==> src/rtl/ssd_sequence_ctrl.sv <==
// ssd_sequence_ctrl
//   Re-armable serial pattern search controller. On an accepted start it
//   latches a PAT_W-bit target pattern and a search window, then shifts in
//   one serial bit per SEARCH cycle. It reports a hit or a timeout, and
//   keeps a saturating count of hits since the last accepted start.
//
//   Compile-time option:
//     SSD_REARM_EN  when defined, HIT returns to SEARCH with fill and window
//                   counts cleared, so searching continues until abort or
//                   timeout. When undefined, HIT returns to IDLE, so each
//                   start produces at most one match.
//
// Ports
//   clock      rising-edge system clock
//   reset      asynchronous, active-low reset
//   start      arm request (honoured only in IDLE, and only without abort)
//   abort      cancel request (honoured in any non-IDLE state)
//   pat        target pattern, oldest bit = MSB, latched on accepted start
//   window     max bits searched per arm (0 = unlimited), latched on start
//   in         serial data bit, sampled every SEARCH cycle
//   busy       state is not IDLE
//   hit        one-cycle pulse per match (the HIT state)
//   found      sticky: at least one match since last accepted start
//   timeout    sticky: window expired without a match since last start
//   hit_count  saturating match count since last accepted start

module ssd_sequence_ctrl #(
  parameter int PAT_W = 4,
  parameter int WIN_W = 8,
  parameter int CNT_W = 8
) (
  input  logic             clock,
  input  logic             reset,
  input  logic             start,
  input  logic             abort,
  input  logic [PAT_W-1:0] pat,
  input  logic [WIN_W-1:0] window,
  input  logic             in,
  output logic             busy,
  output logic             hit,
  output logic             found,
  output logic             timeout,
  output logic [CNT_W-1:0] hit_count
);

  // The fill count only needs to reach PAT_W and then saturate.
  localparam int FILL_W = $clog2(PAT_W + 1);
  localparam logic [FILL_W-1:0] FILL_FULL = FILL_W'(PAT_W);

  typedef enum logic [1:0] {
    IDLE   = 2'd0,
    SEARCH = 2'd1,
    HIT    = 2'd2,
    TOUT   = 2'd3
  } state_t;

  state_t state;
  state_t state_nx;

  logic [PAT_W-1:0]  pat_q;
  logic [PAT_W-1:0]  pat_nx;
  logic [WIN_W-1:0]  win_q;
  logic [WIN_W-1:0]  win_nx;
  logic [PAT_W-1:0]  sr;
  logic [PAT_W-1:0]  sr_nx;
  logic [FILL_W-1:0] fill;
  logic [FILL_W-1:0] fill_nx;
  logic [WIN_W-1:0]  wcnt;
  logic [WIN_W-1:0]  wcnt_nx;
  logic              found_nx;
  logic              timeout_nx;
  logic [CNT_W-1:0]  count_nx;

  logic [PAT_W-1:0]  sr_shift;
  logic [FILL_W-1:0] fill_inc;
  logic [WIN_W-1:0]  wcnt_inc;
  logic              match;
  logic              win_done;

  // Values the search registers take if the current bit is consumed.
  // A match needs a full shift register of bits gathered since the last
  // (re)arm, which is what makes matching non-overlapping after a hit.
  assign sr_shift = {sr[PAT_W-2:0], in};
  assign fill_inc = (fill == FILL_FULL) ? fill : fill + FILL_W'(1);
  assign wcnt_inc = wcnt + WIN_W'(1);
  assign match    = (fill_inc == FILL_FULL) && (sr_shift == pat_q);
  assign win_done = (win_q != '0) && (wcnt_inc == win_q);

  assign busy = (state != IDLE);
  assign hit  = (state == HIT);

  always_comb begin
    state_nx   = state;
    pat_nx     = pat_q;
    win_nx     = win_q;
    sr_nx      = sr;
    fill_nx    = fill;
    wcnt_nx    = wcnt;
    found_nx   = found;
    timeout_nx = timeout;
    count_nx   = hit_count;

    case (state)
      IDLE: begin
        if (start && !abort) begin
          pat_nx     = pat;
          win_nx     = window;
          sr_nx      = '0;
          fill_nx    = '0;
          wcnt_nx    = '0;
          found_nx   = 1'b0;
          timeout_nx = 1'b0;
          count_nx   = '0;
          state_nx   = SEARCH;
        end
      end

      SEARCH: begin
        if (abort) begin
          state_nx = IDLE;
        end else begin
          sr_nx   = sr_shift;
          fill_nx = fill_inc;
          wcnt_nx = wcnt_inc;
          // A match on the final window bit wins over the timeout.
          if (match) begin
            state_nx = HIT;
          end else if (win_done) begin
            state_nx = TOUT;
          end
        end
      end

      HIT: begin
        // The hit is booked even when abort arrives in this cycle.
        found_nx = 1'b1;
        if (hit_count != '1) begin
          count_nx = hit_count + CNT_W'(1);
        end
        if (abort) begin
          state_nx = IDLE;
        end else begin
`ifdef SSD_REARM_EN
          fill_nx  = '0;
          wcnt_nx  = '0;
          state_nx = SEARCH;
`else
          state_nx = IDLE;
`endif
        end
      end

      TOUT: begin
        timeout_nx = 1'b1;
        state_nx   = IDLE;
      end

      default: begin
        state_nx = IDLE;
      end
    endcase
  end

  always_ff @(posedge clock or negedge reset) begin
    if (!reset) begin
      state     <= IDLE;
      pat_q     <= '0;
      win_q     <= '0;
      sr        <= '0;
      fill      <= '0;
      wcnt      <= '0;
      found     <= 1'b0;
      timeout   <= 1'b0;
      hit_count <= '0;
    end else begin
      state     <= state_nx;
      pat_q     <= pat_nx;
      win_q     <= win_nx;
      sr        <= sr_nx;
      fill      <= fill_nx;
      wcnt      <= wcnt_nx;
      found     <= found_nx;
      timeout   <= timeout_nx;
      hit_count <= count_nx;
    end
  end

endmodule

==> config.mk <==
export PLATFORM = ihp-sg13g2
export DESIGN_NAME = ssd_sequence_ctrl
export DESIGN_NICKNAME = d
export VERILOG_FILES = /design/src/rtl/ssd_sequence_ctrl.sv
export SDC_FILE = /design/constraint.sdc
export NUM_CORES = 1
export LEC_CHECK = 0
export BUFFER_PORTS_ARGS = -buffer_cell sg13g2_buf_2
export CAP_MARGIN = 20
export CORE_MARGIN = 22
export CORE_UTILIZATION = 50
export CTS_BUF_LIST = sg13g2_buf_4
export CTS_CLUSTER_DIAMETER = 40
export CTS_CLUSTER_SIZE = 7
export DETAILED_ROUTE_END_ITERATION = 8
export PLACE_DENSITY = 0.75
export SYNTH_ARGS = -nofsm -noshare
export SYNTH_HDL_FRONTEND = slang
export SYNTH_SLANG_ARGS = --single-unit
export TNS_END_PERCENT = 50
==> constraint.sdc <==
create_clock -name clock -period 2.5 [get_ports clock]
set_input_delay 0.25 -clock clock [delete_from_list [all_inputs] [get_ports clock]]
set_output_delay 0.25 -clock clock [all_outputs]
set_load 0.01 [all_outputs]
# == Word-level counts from Yosys, hierarchy flattened ==
# Cells that the tools add are included.
# totals
out_inout_bits,12
regBits,38
# op_classes
mux,20
n_reduce_logical,17
eq_ne,12
addsub,3
# op_table
operator,n
$pmux W8 S2,2
$mux W8,3
$add A8 B1 Y8 const B,2
$mux W3,5
$pmux W3 S2,2
$eq A8 B8 Y1,1
$mux W2,4
$ne A8 B8 Y1 const B,1
$reduce_and A2 Y1,4
$reduce_bool A2 Y1,4
$reduce_bool A8 Y1,1
$eq A3 B3 Y1 const B,2
$pmux W2 S3,1
$reduce_and A3 Y1,2
$eq A2 B2 Y1 const B,2
$eq A4 B4 Y1,1
$ne A2 B2 Y1 const B,2
$ne A4 B4 Y1 const B,1
$pmux W1 S2,2
$add A3 B1 Y3 const B,1
$logic_and A1 B1 Y1,3
$eq A2 B1 Y1 const B,1
$logic_not A2 Y1,1
$ne A2 B1 Y1 const B,1
3 further kinds,3

# == Longest topological paths before layout ==
# depth
word_depth,7
ltp_mapped,7
depth_no_buf,6

# == Least setup slack after synthesis ==
# No wires, ideal clock.
# synth_timing
path_kind,reg-to-reg
from,register wcnt[0]
to,register state[1]
setup_time_ps,127
synth_period_minus_slack_ps,1023
path_slack_ps,1477
arrival_time_ps,896
required_time_ps,2373
path_stages_with_launch,7
path_cell_list,dfrbpq_1 -> buf_8 -> and4_2 -> and2_1 -> mux2_1 -> nand2b_1 -> o21ai_1
# synth_via
elab_chain_len,5
# synth_rtl
element,line,source
"start, declared",68,logic [WIN_W-1:0] wcnt;
"start signal, assigned",181,wcnt <= wcnt_nx;
$add A8 B1 Y8,85,assign wcnt_inc = wcnt + WIN_W'(1);
$eq A8 B8 Y1,87,assign win_done = (win_q != '0) && (wcnt_inc == win_q);
$logic_and A1 B1 Y1,87,
$ne A4 B4 Y1 (no line),n/a,
$reduce_and A2 Y1 (no line),n/a,
"end signal, assigned",176,state <= state_nx;
"end, declared",57,state_t state;
# Every way passes these cells.
# A chain may end at the register's enable or synchronous reset.

# == Worst setup path after layout ==
# Ends and elaborated chain as after synthesis.

==> results.yml <==
outcome:
  run_status: "finished, final reports clean"
synth:
  synth.top_cell.area_share_pct: 52.4
  synth_flop_cell: "dfrbpq_1"
  synth_cell_types: 30
  syn_inst: 202
  synth_top_area_cell: "dfrbpq_1"
  syn_nets: 219
  ys.warnings.count: 1
  synth_seq_area_share_pct: 52.4
  synthTopCellsByCount: "dfrbpq_1 (38), o21ai_1 (31), mux2_1 (15), nand2_1 (15), nor2_1 (13)"
  synth.avg_cell_area_um2: 17.6
  synthTopCellsByArea: "dfrbpq_1 (52%), o21ai_1 (7.9%), mux2_1 (7.7%), xnor2_1 (3.3%), nand2_1 (3.1%)"
  yosysMostFrequentCell: "dfrbpq_1"
  ys_ff_latch: 38
  synth_area_um2: 3550
drt:
  route.detailed.drc: 0
  post_drt_wl_per_cell_um: 22.8
  wl_metal4_um: 155
  drt_wl_total_um: 5620
  drt-initial-drc-count: 71
  wl_metal3_um: 2490
  vias: 1482
  antenna_left: 0
  via_per_inst: 6.02
  drtPass1Iterations: 4
  wl_metal2_um: 2970
sta:
  drv_fanout: 0
  final_hold_viol_count: 0
  slew_headroom_pct: 90.6
  tightest_slew_ps: 235
  rsz0062_at_grt: "false"
  setup_violations: 0
  layout_min_cycle_time_ps: 1300
  finalCritPeriodShare_pct: 51.8
  skew_ps: 5.63
  fmax_ghz: 0.772
  finalSetupTns_ps: 0
  drv_slew: 0
worst_setup_path:
  reg2reg_to: "state[1]$_DFFE_PN0P_"
  r2r_cells: 6
  endpoint_kind: "flop"
  crit_end: "state[1]$_DFFE_PN0P_"
  worstPathRequired_ps: 2590
  path_max_fanout: 6
  rr_startpoint: "wcnt[0]$_DFFE_PN0P_"
  r2r_slack_ps: 1200
  startpoint_type: "flop"
  cp.arrival_ps: 1390
  critPathKind: "flop to flop"
  crit_start: "wcnt[0]$_DFFE_PN0P_"
floorplan:
  coreArea_um2: 6990
  start_util_pct: 50.9
  tap_cells: 0
  die_x_um: 128
  fp-row-count: 22
  fp.dieH_um: 128
  pin_count: 29
  die_area_um2: 16500
clocking:
  cts_root_buf: "buf_4"
  path_clk_slew_ps: 40
  clock_latency_ps: 230
  cts_resized: 0
  cts_buffers: 9
  cts_tree: "built"
  clock_path_buffers: 2
  post-cts-setup-buffer-count: 0
  cts_hold_buf: 0
  cts_sinks: 38
  htree_num_levels: 3
hold_path:
  hold_class: "primary input to flop"
power:
  p_leak_nw: 208
  power_per_cell_area_nw_per_um2: 351
  ir_worst_vdd_uv: 2040
grt:
  grt_overflow: 0
  grt_pass1_vias: 1525
  grt_pass1_wl_um: 9220
  grt_max_degree: 9
  grtUsageTotal_pct: 5.16
  antenna_found_initial: 0
final_layout:
  register_area_um2: 1860
  post-route-util_pct: 56.6
  area_growth_pct: 11.3
  layout.nets: 263
  fill_cells: 384
  drive_gt1_share_pct: 16.3
  diodes: 0
  design_area_um2: 3960
  multi_input_area_um2: 1550
placement:
  place_area_um2: 3810
  io_buffers: 28
  place_congestion: 0.494
  hpwl_um: 4250
run:
  drv_cap: 0
kinds of logic after synthesis:
| group | Yosys count | synth area share, % |
|---|---|---|
| and+or+nand+nor | 75 | 18.9 |
| AOI/OAI and AO/OA | 44 | 11.9 |
| DFF | 38 | 52.4 |
| buffers and inverters | 17 | 3.83 |
| muxes | 15 | 7.66 |
| xor gates and xnor gates | 13 | 5.31 |
metal layers:
| layer | part of all wire, % | GRT usage, % |
|---|---|---|
| Metal5 | 0 | 0 |
| Metal4 | 2.8 | 0 |
| Metal3 | 44 | 8.01 |
| Metal2 | 53 | 13.3 |
worst max-delay path, stage by stage, from the launching register on:
cell	delay [ps]
dfrbpq_1	230
buf_1	140
and4_2	230
and2_1	160
mux2_1	190
nand2b_1	100
o21ai_1	110
layout by cell type (no fill, tap or decap), drive strengths merged:
master,Yosys,layout
xnor2,8,8
mux2,15,15
nand3b,2,2
o21ai,31,31
xor2,5,5
inv,10,12
a21o,3,3
nand2b,8,8
nor3,7,7
or4,1,1
and3,2,2
nand2,15,15
buf,7,49
and2,3,3
a221oi,1,1
nor2b,3,3
a21oi,5,5
nor4,5,5
a22oi,4,4
nand3,10,10
and4,2,2
or2,4,4
nor2,13,13
dfrbpq,38,38
metrics by stage:
step / hold slack (ps) / setup WS (ps) / power (mW) / std cells
after global placement: 292 / 1230 / 1.13 / 235
after detailed placement: 299 / 1220 / 1.13 / 235
final: 209 / 1200 / 1.39 / 246
after CTS: 205 / 1210 / 1.40 / 246
after global routing: 191 / 1090 / 1.44 / 246
after floorplan: 277 / 1480 / 1.09 / 202
power breakdown:
group / internal [mW] / switching [mW]
Sequential: 0.914 / 0.0537
Clock: 0.134 / 0.133
Combinational: 0.0861 / 0.0681
Total: 1.13 / 0.255
worst min path at each step:
stage	start	endpoint	slack [ps]	cells after the start
floorplan	sr[2]$_DFFE_PN0P_	sr[2]$_DFFE_PN0P_	280	2
global placement	found$_DFFE_PN0P_	found$_DFFE_PN0P_	290	2
detailed placement	sr[2]$_DFFE_PN0P_	sr[2]$_DFFE_PN0P_	300	2
CTS	reset	hit_count[7]$_DFFE_PN0P_	210	1
global route	window[6]	win_q[6]$_DFFE_PN0P_	190	2
finish	window[4]	win_q[4]$_DFFE_PN0P_	210	2
sequential cells by signal, summed over array words and instances, names as in the netlist, 2 cells and up:
name	cells
fill	3
hit_count	8
pat_q	4
sr	3
state	2
wcnt	8
win_q	8
layout make-up:
cell class / instances / area share (%)
Sequential cell: 38 / 47.1
Clock buffer: 9 / 3.30
Multi-Input combinational cell: 147 / 39.3
Clock inverter: 2 / 0.275
Timing Repair Buffer: 40 / 8.62
Inverter: 10 / 1.42
No activity file was read; power rests on OpenSTA's default activity.
